**src/rtl/core_pkg.sv**
```systemverilog
// Shared core definitions: datapath width, ALU class/operation codes, jump control and next-PC select codes.
package core_pkg;

    localparam int unsigned WORD_SIZE = 32;
    localparam int unsigned SHAMT_W   = 5;

    typedef logic [WORD_SIZE-1:0] data_t;

    typedef enum logic [2:0] {
        ALUOP_ADD    = 3'b000,
        ALUOP_BRANCH = 3'b001,
        ALUOP_RTYPE  = 3'b010,
        ALUOP_ITYPE  = 3'b011,
        ALUOP_LUI    = 3'b100
    } alu_op_e;

    typedef enum logic [3:0] {
        OP_AND    = 4'b0000,
        OP_OR     = 4'b0001,
        OP_ADD    = 4'b0010,
        OP_XOR    = 4'b0011,
        OP_SLL    = 4'b0100,
        OP_SRL    = 4'b0101,
        OP_SUB    = 4'b0110,
        OP_SRA    = 4'b0111,
        OP_SLT    = 4'b1000,
        OP_SLTU   = 4'b1001,
        OP_PASS_B = 4'b1010
    } alu_ctrl_e;

    typedef enum logic [1:0] {
        CJ_NONE   = 2'b00,
        CJ_BRANCH = 2'b01,
        CJ_JAL    = 2'b10,
        CJ_JALR   = 2'b11
    } ctrl_jump_e;

    typedef enum logic [1:0] {
        BJ_PC4    = 2'b00,
        BJ_TARGET = 2'b01,
        BJ_JALR   = 2'b10
    } bj_result_e;

endpackage

```
**src/rtl/alu_branch_unit_if.sv**
```systemverilog
// Execute-stage bus: decode inputs and operands in, ALU result and next-PC select out.
interface alu_branch_unit_if;

    logic [2:0]          i_ALUOp;
    logic [2:0]          i_Funct3;
    logic [6:0]          i_Funct7;
    logic [1:0]          i_Ctrl_Jump;
    core_pkg::data_t     i_Op1;
    core_pkg::data_t     i_Op2;
    core_pkg::data_t     o_Result;
    logic                o_Zero;
    logic [3:0]          o_Operation;
    logic [1:0]          o_B_J_result;

    modport master (
        output i_ALUOp, i_Funct3, i_Funct7, i_Ctrl_Jump, i_Op1, i_Op2,
        input  o_Result, o_Zero, o_Operation, o_B_J_result
    );

    modport slave (
        input  i_ALUOp, i_Funct3, i_Funct7, i_Ctrl_Jump, i_Op1, i_Op2,
        output o_Result, o_Zero, o_Operation, o_B_J_result
    );

endinterface

```
**src/rtl/alu_branch_unit_datapath.sv**
```systemverilog
// 32-bit ALU: applies the decoded operation to both operands; zero flag comes from the result.
module alu_datapath
    import core_pkg::*;
(
    input  alu_ctrl_e op_i,
    input  data_t     op1_i,
    input  data_t     op2_i,
    output data_t     result_o,
    output logic      zero_o
);

    logic [SHAMT_W-1:0] shamt;

    assign shamt = op2_i[SHAMT_W-1:0];

    always_comb begin
        result_o = '0;
        case (op_i)
            OP_AND:    result_o = op1_i & op2_i;
            OP_OR:     result_o = op1_i | op2_i;
            OP_ADD:    result_o = op1_i + op2_i;
            OP_XOR:    result_o = op1_i ^ op2_i;
            OP_SLL:    result_o = op1_i << shamt;
            OP_SRL:    result_o = op1_i >> shamt;
            OP_SUB:    result_o = op1_i - op2_i;
            OP_SRA:    result_o = data_t'($signed(op1_i) >>> shamt);
            OP_SLT:    result_o = data_t'($signed(op1_i) < $signed(op2_i));
            OP_SLTU:   result_o = data_t'(op1_i < op2_i);
            OP_PASS_B: result_o = op2_i;
            default:   result_o = '0;
        endcase
    end

    assign zero_o = (result_o == '0);

endmodule

```
**src/rtl/alu_branch_unit.sv**
```systemverilog
// Execute stage of the single-cycle core: ALU control decode, ALU, and branch/jump next-PC select.
module alu_branch_unit
    import core_pkg::*;
(
    input  logic               i_clk,
    input  logic               i_rstn,
    alu_branch_unit_if.slave   bus
);

    alu_ctrl_e  operation;
    bj_result_e bj_sel;
    data_t      result;
    logic       zero;
    logic       f7_alt;

    // Clock and reset are reserved for a future pipelined version.
    logic unused_ok;
    assign unused_ok = &{1'b0, i_clk, i_rstn, bus.i_Funct7[6], bus.i_Funct7[4:0]};

    assign f7_alt = bus.i_Funct7[5];

    // ALU control decode from instruction class and function fields.
    always_comb begin
        operation = OP_ADD;
        case (bus.i_ALUOp)
            ALUOP_ADD: operation = OP_ADD;
            ALUOP_LUI: operation = OP_PASS_B;
            ALUOP_BRANCH: begin
                case (bus.i_Funct3)
                    3'b100, 3'b101: operation = OP_SLT;
                    3'b110, 3'b111: operation = OP_SLTU;
                    default:        operation = OP_SUB;
                endcase
            end
            ALUOP_RTYPE, ALUOP_ITYPE: begin
                case (bus.i_Funct3)
                    3'b000: operation = (bus.i_ALUOp == ALUOP_RTYPE && f7_alt) ? OP_SUB : OP_ADD;
                    3'b001: operation = OP_SLL;
                    3'b010: operation = OP_SLT;
                    3'b011: operation = OP_SLTU;
                    3'b100: operation = OP_XOR;
                    3'b101: operation = f7_alt ? OP_SRA : OP_SRL;
                    3'b110: operation = OP_OR;
                    default: operation = OP_AND;
                endcase
            end
            default: operation = OP_ADD;
        endcase
    end

    alu_datapath u_alu_datapath (
        .op_i     (operation),
        .op1_i    (bus.i_Op1),
        .op2_i    (bus.i_Op2),
        .result_o (result),
        .zero_o   (zero)
    );

    // Branch resolution: SLT/SLTU results are 1 when "less than", so Zero inverts the sense.
    always_comb begin
        bj_sel = BJ_PC4;
        case (bus.i_Ctrl_Jump)
            CJ_JAL:  bj_sel = BJ_TARGET;
            CJ_JALR: bj_sel = BJ_JALR;
            CJ_BRANCH: begin
                case (bus.i_Funct3)
                    3'b000, 3'b101, 3'b111: bj_sel = zero ? BJ_TARGET : BJ_PC4;
                    3'b001, 3'b100, 3'b110: bj_sel = zero ? BJ_PC4 : BJ_TARGET;
                    default:                bj_sel = BJ_PC4;
                endcase
            end
            default: bj_sel = BJ_PC4;
        endcase
    end

    assign bus.o_Result     = result;
    assign bus.o_Zero       = zero;
    assign bus.o_Operation  = operation;
    assign bus.o_B_J_result = bj_sel;

endmodule

```
**src/flat_wrapper.sv**
```systemverilog
// flat-port wrapper written by rule: the top's interface ports become plain ports
module alu_branch_unit_flat import core_pkg::*;
  (i_clk, i_rstn, bus_i_ALUOp, bus_i_Funct3, bus_i_Funct7, bus_i_Ctrl_Jump, bus_i_Op1, bus_i_Op2, bus_o_Result, bus_o_Zero, bus_o_Operation, bus_o_B_J_result);
  alu_branch_unit_if bus_i ();
  input  logic i_clk;
  input  logic i_rstn;
  input wire logic [$bits(bus_i.i_ALUOp)-1:0] bus_i_ALUOp;
  input wire logic [$bits(bus_i.i_Funct3)-1:0] bus_i_Funct3;
  input wire logic [$bits(bus_i.i_Funct7)-1:0] bus_i_Funct7;
  input wire logic [$bits(bus_i.i_Ctrl_Jump)-1:0] bus_i_Ctrl_Jump;
  input wire logic [$bits(bus_i.i_Op1)-1:0] bus_i_Op1;
  input wire logic [$bits(bus_i.i_Op2)-1:0] bus_i_Op2;
  output wire logic [$bits(bus_i.o_Result)-1:0] bus_o_Result;
  output wire logic [$bits(bus_i.o_Zero)-1:0] bus_o_Zero;
  output wire logic [$bits(bus_i.o_Operation)-1:0] bus_o_Operation;
  output wire logic [$bits(bus_i.o_B_J_result)-1:0] bus_o_B_J_result;
  assign bus_i.i_ALUOp = bus_i_ALUOp;
  assign bus_i.i_Funct3 = bus_i_Funct3;
  assign bus_i.i_Funct7 = bus_i_Funct7;
  assign bus_i.i_Ctrl_Jump = bus_i_Ctrl_Jump;
  assign bus_i.i_Op1 = bus_i_Op1;
  assign bus_i.i_Op2 = bus_i_Op2;
  assign bus_o_Result = bus_i.o_Result;
  assign bus_o_Zero = bus_i.o_Zero;
  assign bus_o_Operation = bus_i.o_Operation;
  assign bus_o_B_J_result = bus_i.o_B_J_result;
  alu_branch_unit u_core (.i_clk(i_clk), .i_rstn(i_rstn), .bus(bus_i));
endmodule
```
**config.mk**
```make
export PLATFORM = asap7
export DESIGN_NAME = alu_branch_unit_flat
export DESIGN_NICKNAME = d
export VERILOG_FILES = /design/src/rtl/core_pkg.sv /design/src/rtl/alu_branch_unit_if.sv /design/src/rtl/alu_branch_unit_datapath.sv /design/src/rtl/alu_branch_unit.sv /design/src/flat_wrapper.sv
export SDC_FILE = /design/constraint.sdc
export NUM_CORES = 1
export LEC_CHECK = 0
export ABC_AREA = 0
export BUFFER_PORTS_ARGS = -buffer_cell BUFx2_ASAP7_75t_R
export CORE_UTILIZATION = 52
export CORNER = TC
export DETAILED_ROUTE_END_ITERATION = 12
export GPL_TIMING_DRIVEN = 0
export PLACE_DENSITY = 0.82
export SKIP_LAST_GASP = 1
export SLEW_MARGIN = 10
export SYNTH_ARGS = -nofsm -noshare
export SYNTH_HDL_FRONTEND = slang
export SYNTH_SLANG_ARGS = --single-unit
```
**constraint.sdc**
```tcl
# times in ps, capacitances in fF
create_clock -name vclk -period 660
set_clock_uncertainty 10 [all_clocks]
set_input_delay 66 -clock vclk [all_inputs]
set_output_delay 66 -clock vclk [all_outputs]
set_load 5 [all_outputs]
```
==> impl_metrics.ini, run 1 <==
[critical_path]
crit_path_start_kind = input pin
setup.worst_path.end_class = output pin
critPathKind = in -> out
cp.arrival_ps = 621
cp_max_fo = 10
critPathRequiredTime_ps = 584

[placement]
place_hpwl_um = 4988
place_congestion = 0.7305
dpl.cell_count = 1790
placed_area_um2 = 174.0
io_buffers = 70

[routing]
wl_m4_um = 1259
wl_um = 6072
dr.pass1.iters = 5
wl_m3_um = 2785
wire_per_inst_um = 3.368
via_per_inst = 9.877
drt_iter0_drc = 789
via_count = 17810
drc = 0
wl_m2_um = 1621
ant_nets = 0

[power_and_ir_drop]
vdd_ir_drop_max_mv = 0.5424
power.leakage_nw = 143.7
p_per_area_mw_per_mm2 = 2407

[yosys]
synth.area.top_cells = AO21x1 (8.0%), OA211x2 (7.8%), AND2x2 (6.9%)
synth_most_common_cell = AO21x1
ys_seq_area_frac = 0
ys_top_cells_by_count = AO21x1 (150), BUFx2 (134), AND2x2 (129)
synth_cell_types = 49
synth_nets = 1673
synth_top_cell_by_area = AO21x1
syn-cell-area_um2 = 164.3
yosysTopAreaCellShare = 0.07987
syn_avg_cell_area_um2 = 0.1033
yosysWarnings = 1
syn_inst = 1590

[final_layout]
seq_cell_count = 0
postLayoutCellArea_um2 = 175.9
area_growth_pct = 7.055
fin_util = 0.5659
drive_gt1_frac = 0.4842
fin_nets = 1758
clock_buffers = 0
instances_no_fill = 1803
n_antenna_cell = 0
regArea_um2 = 0

[sta]
slew_violations = 0
fin_crit_sh = 1.056
tns_ps = -36.76
timing_worst_slew_pin_value_ps = 79.11
worst_slack_ps = -36.76
fin_crit_ps = 696.8
rsz0062_at_grt = true
slew_headroom = 0.7528
max_freq_mhz = 1435
setup_viol_count_final = 1
hold_viol_final = 0

[outcome]
failed_checks = setup timing
status = finished, violations left

[hold_path]
hp-class = in -> out
min_to = bus_o_B_J_result[1]
holdPathStages = 3
holdCritStartpoint = bus_i_Ctrl_Jump[0]

[floorplan]
initial_core_util = 0.5286
core_um2 = 310.8
dieArea_um2 = 391.1
die_h_um = 19.78
io_pins = 120
chipWidth_um = 19.78
fp-row-count = 65

[clock_network]
cts_hold_buf = 0

[grt]
grt_usage = 0.1784
grt_max_degree = 11
globalRoutem3Util = 0.3612
grt_use_m2 = 0.3745
grt_pass1_wl_um = 8695
grt_pass1_vias = 15200
grt_busiest_layer = M2
gr-total-overflow = 0
grt_util_m4 = 0.07061

[job]
cap_violations = 0
-- logic make-up (layout without fill, tap and decap cells) --
group           count (synthesis)  in the layout  share of synthesized area
compound gates                630            630                     0.4592
fa+ha+maj                      57             57                    0.04641
buf+inv                       272            355                     0.1039
xor+xnor                       89             89                    0.08696
simple gates                  542            542                     0.3035
-- power by group --
part / total (mW) / switching (mW) / internal, mW
sequential: 0 / 0 / 0
combinational: 0.423 / 0.236 / 0.187
clock: 0 / 0 / 0
total: 0.423 / 0.236 / 0.187
-- per-layer routing --
metal,share of wire,vias up
M7,0,-
M6,0.0016,0
M5,0.065,15
M4,0.21,423
M3,0.46,2403
M2,0.27,8900
M1,-,6068
-- cell usage in the layout (no fill, tap or decap), types with 31 or more instances in the layout --
| cell type | count |
|---|---|
| AND2x2 | 127 |
| AND3x1 | 50 |
| AND4x1 | 40 |
| AO21x1 | 149 |
| AO221x1 | 37 |
| AOI21x1 | 48 |
| BUFx2 | 186 |
| BUFx3 | 31 |
| INVx1 | 112 |
| MAJx2 | 55 |
| NAND2x1 | 100 |
| NOR2x1 | 51 |
| OA211x2 | 110 |
| OA21x2 | 93 |
| OAI21x1 | 32 |
| OR2x2 | 38 |
| OR3x1 | 84 |
| XNOR2x2 | 49 |
| XOR2x2 | 39 |
-- layout make-up --
cell class | instances | area (um^2)
Multi-Input combinational cell | 1318 | 147.5
Inverter | 120 | 5.380
Buffer | 151 | 12.67
Tap cell | 130 | 3.791
Timing Repair Buffer | 84 | 6.517
Fill cell | 1723 | 135.0
-- worst max-delay path, stage by stage --
cell and delay, ps:
BUFx12f 14, BUFx4f 26, AND2x4 31, FAx1 28, INVx1 16, MAJx2 30
MAJx2 38, AO21x1 32, AOI21x1 19, XNOR2x2 39, AOI22x1 22, AND4x1 37
AND5x2 46, AND4x1 37, AND5x2 37, AND2x4 23, XOR2x1 20, AO221x2 31
BUFx6f 20
-- worst max-delay path by stage --
| stage | slack [ps] | depth (start not counted) | from | endpoint |
|---|---|---|---|---|
| 2_1_floorplan | -28 | 19 | bus_i_Op2[0] | bus_o_B_J_result[0] |
| 5_1_grt | -46 | 19 | bus_i_Op2[0] | bus_o_B_J_result[0] |
| 6_report | -37 | 19 | bus_i_Op2[0] | bus_o_B_J_result[0] |
| 3_5_place_dp | -104 | 20 | bus_i_Op2[0] | bus_o_B_J_result[0] |
| 3_3_place_gp | -96 | 20 | bus_i_Op2[0] | bus_o_B_J_result[0] |
| 4_1_cts | -30 | 20 | bus_i_Op2[0] | bus_o_B_J_result[0] |
-- metrics by stage --
| step | total power [mW] | hold WS, ps | setup slack [ps] |
|---|---|---|---|
| 2_1_floorplan | 0.3379 | 146.3 | -27.54 |
| 4_1_cts | 0.4131 | 183.9 | -30.33 |
| 3_3_place_gp | 0.4048 | 183.4 | -95.50 |
| 3_5_place_dp | 0.4081 | 183.8 | -103.6 |
| 5_1_grt | 0.4308 | 187.5 | -46.15 |
| 6_report | 0.4234 | 185.2 | -36.76 |
-- timing repair --
item | CTS | global route
hold endpoints to repair | 0 | 0
resized for setup | 26 | 5
pin swaps | 13 | 1
setup buffers | 13 | 1
setup endpoints to repair | 2 | 2
Note: power is estimated with default switching activity, not from simulation.
==> run 2: changes to the inputs <==
- PLACE_DENSITY: 0.82 -> 0.79
- clock period: 660 -> 720 ps (I/O delays scaled with it)
==> impl_metrics.ini, run 2 (same netlist as run 1, synthesis figures left out) <==
[outcome]
status = finished, final reports clean

[routing]
via_per_inst = 10.15
drc = 0
wl_m3_um = 2823
ant_nets = 0
via_count = 18310
wl_m4_um = 1261
dr.pass1.iters = 6
wl_um = 6164
wl_m2_um = 1658
top_layer = M7
wire_per_inst_um = 3.417
drt_iter0_drc = 606

[placement]
place_hpwl_um = 5021
place_congestion = 0.7330
post-place-ws_ps = -70.36
io_buffers = 70

[floorplan]
dieArea_um2 = 391.1
core_um2 = 310.8
chipWidth_um = 19.78
initial_core_util = 0.5286
io_pins = 120
fp-row-count = 65
die_h_um = 19.78

[power_and_ir_drop]
vdd_ir_drop_max_mv = 0.4665
p_per_area_mw_per_mm2 = 2222
power_uw = 390.1
power.leakage_nw = 143.4

[sta]
timing_worst_slew_pin_value_ps = 79.58
worst_slack_ps = 5.561
max_freq_mhz = 1400
fin_crit_sh = 0.9923
whs_ps = 198.2
hold_viol_final = 0
slew_headroom = 0.7513
fin_crit_ps = 714.4
setup_viol_count_final = 0
tns_ps = 0
slew_violations = 0

[critical_path]
cp_max_fo = 10
cp_slowest_cell = AND5x1
critPathKind = in -> out
critical_path.most_common_cell = BUFx2
setup.worst_path.end_class = output pin
cp-startpoint = bus_i_Op2[2]
critPathMaxStageDelay_ps = 46
cp.arrival_ps = 632
critPathRequiredTime_ps = 638
crit_chain = BUFx2 -> INVx1 -> BUFx2 -> NAND2x1 -> OA22x2 -> AND3x1 -> AOI211x1 -> OA21x2 -> OR4x1 -> BUFx3 -> NOR3x1 -> AND5x1 -> AND4x1 -> AND5x2 -> AND2x4 -> XOR2x1 -> AO221x2 -> BUFx6f
crit_path_start_kind = input pin

[grt]
grt_pass1_wl_um = 8778
grt_pass1_vias = 15330
gr-total-overflow = 0
grt_usage = 0.1804
grt_max_degree = 12

[final_layout]
final_cell_mix = BUFx2 (187), AO21x1 (148), AND2x2 (127), INVx1 (114), OA211x2 (110)
n_antenna_cell = 0
multiInputGateArea_um2 = 147.5
final_common_cell = BUFx2
drive_gt1_frac = 0.4851
seq_cell_count = 0
fin_util = 0.5649
clock_buffers = 0
fill_cells = 1750
regArea_um2 = 0
fin_nets = 1759
area_growth_pct = 6.878

[hold_path]
holdCritStartpoint = bus_i_Ctrl_Jump[0]
hp-class = in -> out

[job]
cap_violations = 0

[clock_network]
cts_hold_buf = 0
run 2: stage by stage:
| step | cells | cell area [um^2] |
|---|---|---|
| global route | 1804 | 175.6 |
| finish | 1804 | 175.6 |
| CTS | 1799 | 175.0 |
| floorplan | 1590 | 164.8 |
| global placement | 1790 | 173.7 |
| detailed placement | 1790 | 173.7 |
run 2: final cells by class:
type / instances / share of cell area
inverter: 120 / 0.03047
multi-input combinational: 1318 / 0.8398
timing repair buffer: 86 / 0.03778
tap: 130 / 0.02159
buffer: 150 / 0.07041
run 2: where the power goes:
group          total [mW]  switching (mW)  internal, mW
Sequential              0               0             0
Clock                   0               0             0
Combinational       0.390           0.218         0.172
run 2: final timing paths:
kind	end	slack [ps]	depth (start not counted)
setup / recovery	bus_o_B_J_result[0]	6	18
hold / removal	bus_o_B_J_result[1]	198	3
run 2: metal layers:
layer / global-route usage / vias to the layer above
M7: 0.003480 / -
M6: 0 / 2
M5: 0.05633 / 20
M4: 0.06699 / 446
M3: 0.3667 / 2542
M2: 0.3833 / 9228
M1: - / 6071
run 2: what timing repair did:
action / CTS / global route
setup endpoints to repair: 2 / 1
setup buffers: 10 / 6
gates resized for setup: 17 / 18
pin swaps: 16 / 17
gates cloned: 0 / 0
run 2: worst max-delay path: cells and delay by family:
family	cells	cell delay, ps
buffers and inverters	5	143
XOR/XNOR	1	20
AO/OA/AOI/OAI	4	116
AND/OR/NAND/NOR	8	273
==> run 3: changes to the inputs <==
--- a/config.mk
+++ b/config.mk
@@ -8,9 +8,11 @@
 export ABC_AREA = 0
 export BUFFER_PORTS_ARGS = -buffer_cell BUFx2_ASAP7_75t_R
-export CORE_UTILIZATION = 52
+export CELL_PAD_IN_SITES_DETAIL_PLACEMENT = 0
+export CELL_PAD_IN_SITES_GLOBAL_PLACEMENT = 2
+export CORE_UTILIZATION = 38
 export CORNER = TC
 export DETAILED_ROUTE_END_ITERATION = 12
 export GPL_TIMING_DRIVEN = 0
-export PLACE_DENSITY = 0.79
+export PLACE_DENSITY_LB_ADDON = 0.3
 export SKIP_LAST_GASP = 1
 export SLEW_MARGIN = 10
--- a/constraint.sdc
+++ b/constraint.sdc
@@ -4,3 +4,3 @@
 set_input_delay 72 -clock vclk [all_inputs]
 set_output_delay 72 -clock vclk [all_outputs]
-set_load 5 [all_outputs]
+set_load 0.5 [all_outputs]
==> impl_metrics.ini, run 3 (same netlist as run 1, synthesis figures left out) <==
[outcome]
status = finished, final reports clean

[floorplan]
dieArea_um2 = 519.5
die_h_um = 22.79
io_pins = 120
core_um2 = 425.5
chipWidth_um = 22.79
fp-row-count = 76
initial_core_util = 0.3861

[placement]
dpl.cell_count = 1812
place_hpwl_um = 5939
io_buffers = 70
place_congestion = 0.6874

[final_layout]
clock_buffers = 0
fin_nets = 1762
area_growth_pct = 7.543
final_common_cell = BUFx2
instances_no_fill = 1829
n_antenna_cell = 0
drive_gt1_frac = 0.4860
final_cell_mix = BUFx2 (191), AO21x1 (148), AND2x2 (127), INVx1 (113), OA211x2 (110)
regArea_um2 = 0
seq_cell_count = 0

[routing]
via_per_inst = 9.731
ant_nets = 0
wl_m3_um = 3441
drt_iter0_drc = 621
wl_um = 7167
via_count = 17800
wl_m4_um = 940
drc = 0
wire_per_inst_um = 3.919
wl_m2_um = 2545
dr.pass1.iters = 4

[grt]
grt_pass1_vias = 14860
grt_usage = 0.1588
grt_pass1_wl_um = 9864
gr-total-overflow = 0
grt_max_degree = 11

[power_and_ir_drop]
p_per_area_mw_per_mm2 = 2101
vdd_ir_drop_max_mv = 0.5606
power.leakage_nw = 143.5
power_uw = 371.3

[sta]
slew_violations = 0
timing_worst_slew_pin_value_ps = 83.34
fin_crit_sh = 0.9977
setup_viol_count_final = 0
hold_viol_final = 0
rsz0062_at_grt = true
max_freq_mhz = 1392
fin_crit_ps = 718.3
slew_headroom = 0.7395

[critical_path]
critPathRequiredTime_ps = 638
setup.worst_path.end_class = output pin
crit_path_start_kind = input pin
critPathKind = in -> out
cp.arrival_ps = 636
cp_max_fo = 5

[job]
cap_violations = 0

[hold_path]
hp-class = in -> out
==> run 3: changes by cell type in the layout (fill, tap and decap cells not counted), sizes merged <==
| cell | change |
|---|---|
| BUF | +3 |
==> run 3: cell type report <==
cell class,instances,area (um^2)
Fill cell,2439,248.8
Multi-Input combinational cell,1318,147.7
Buffer,151,12.31
Timing Repair Buffer,88,6.867
Inverter,120,5.365
Tap cell,152,4.432
==> run 3: final timing paths <==
check | end | from | cells after the start
max | bus_o_B_J_result[0] | bus_i_Op2[0] | 21
min | bus_o_B_J_result[1] | bus_i_Ctrl_Jump[0] | 3
==> run 3: what timing repair did <==
item | CTS | global route
gates cloned | 0 | 0
setup buffers | 11 | 7
hold buffers | 0 | 0
endpoints found under the hold margin | 0 | 0
resized for setup | 20 | 6
setup endpoints to repair | 2 | 1
pin swaps | 19 | 10
==> run 3: critical path: stages <==
cell and delay (ps):
BUFx12f 14, BUFx6f 17, BUFx12f 17, AND2x4 21, FAx1 31, MAJx2 37, OA211x2 32, AOI211x1 35
BUFx3 33, BUFx6f 17, OAI21x1 15, AO21x2 30, AO21x1 27, XNOR2x2 38, AOI221x1 20, AND5x1 42
AND4x1 37, AND2x4 25, XOR2x1 20, AO221x2 29, BUFx3 17
==> run 3: per-stage QoR <==
stage,hold slack (ps),utilization,setup slack (ps),TNS [ps],area (um^2)
6_report,185.8,0.4153,1.660,0,176.7
5_1_grt,188.2,0.4153,-11.27,-11.27,176.7
4_1_cts,185.9,0.4131,1.052,0,175.8
3_5_place_dp,185.8,0.4090,-99.77,-150.7,174.0
3_3_place_gp,186.0,0.4090,-96.61,-145.0,174.0
2_1_floorplan,149.3,-,2.046,0,164.5
==> run 3: routing by layer <==
metal,track usage,vias up,share of wire
M7,0,-,0
M1,-,6076,-
M6,0,0,0.00014
M5,0.02712,4,0.033
M4,0.03994,189,0.13
M2,0.3712,9867,0.36
M3,0.3283,1662,0.48
==> run 3: power by group <==
group | internal [mW] | switching [mW]
sequential | 0 | 0
clock | 0 | 0
combinational | 0.172 | 0.200
total | 0.172 | 0.200
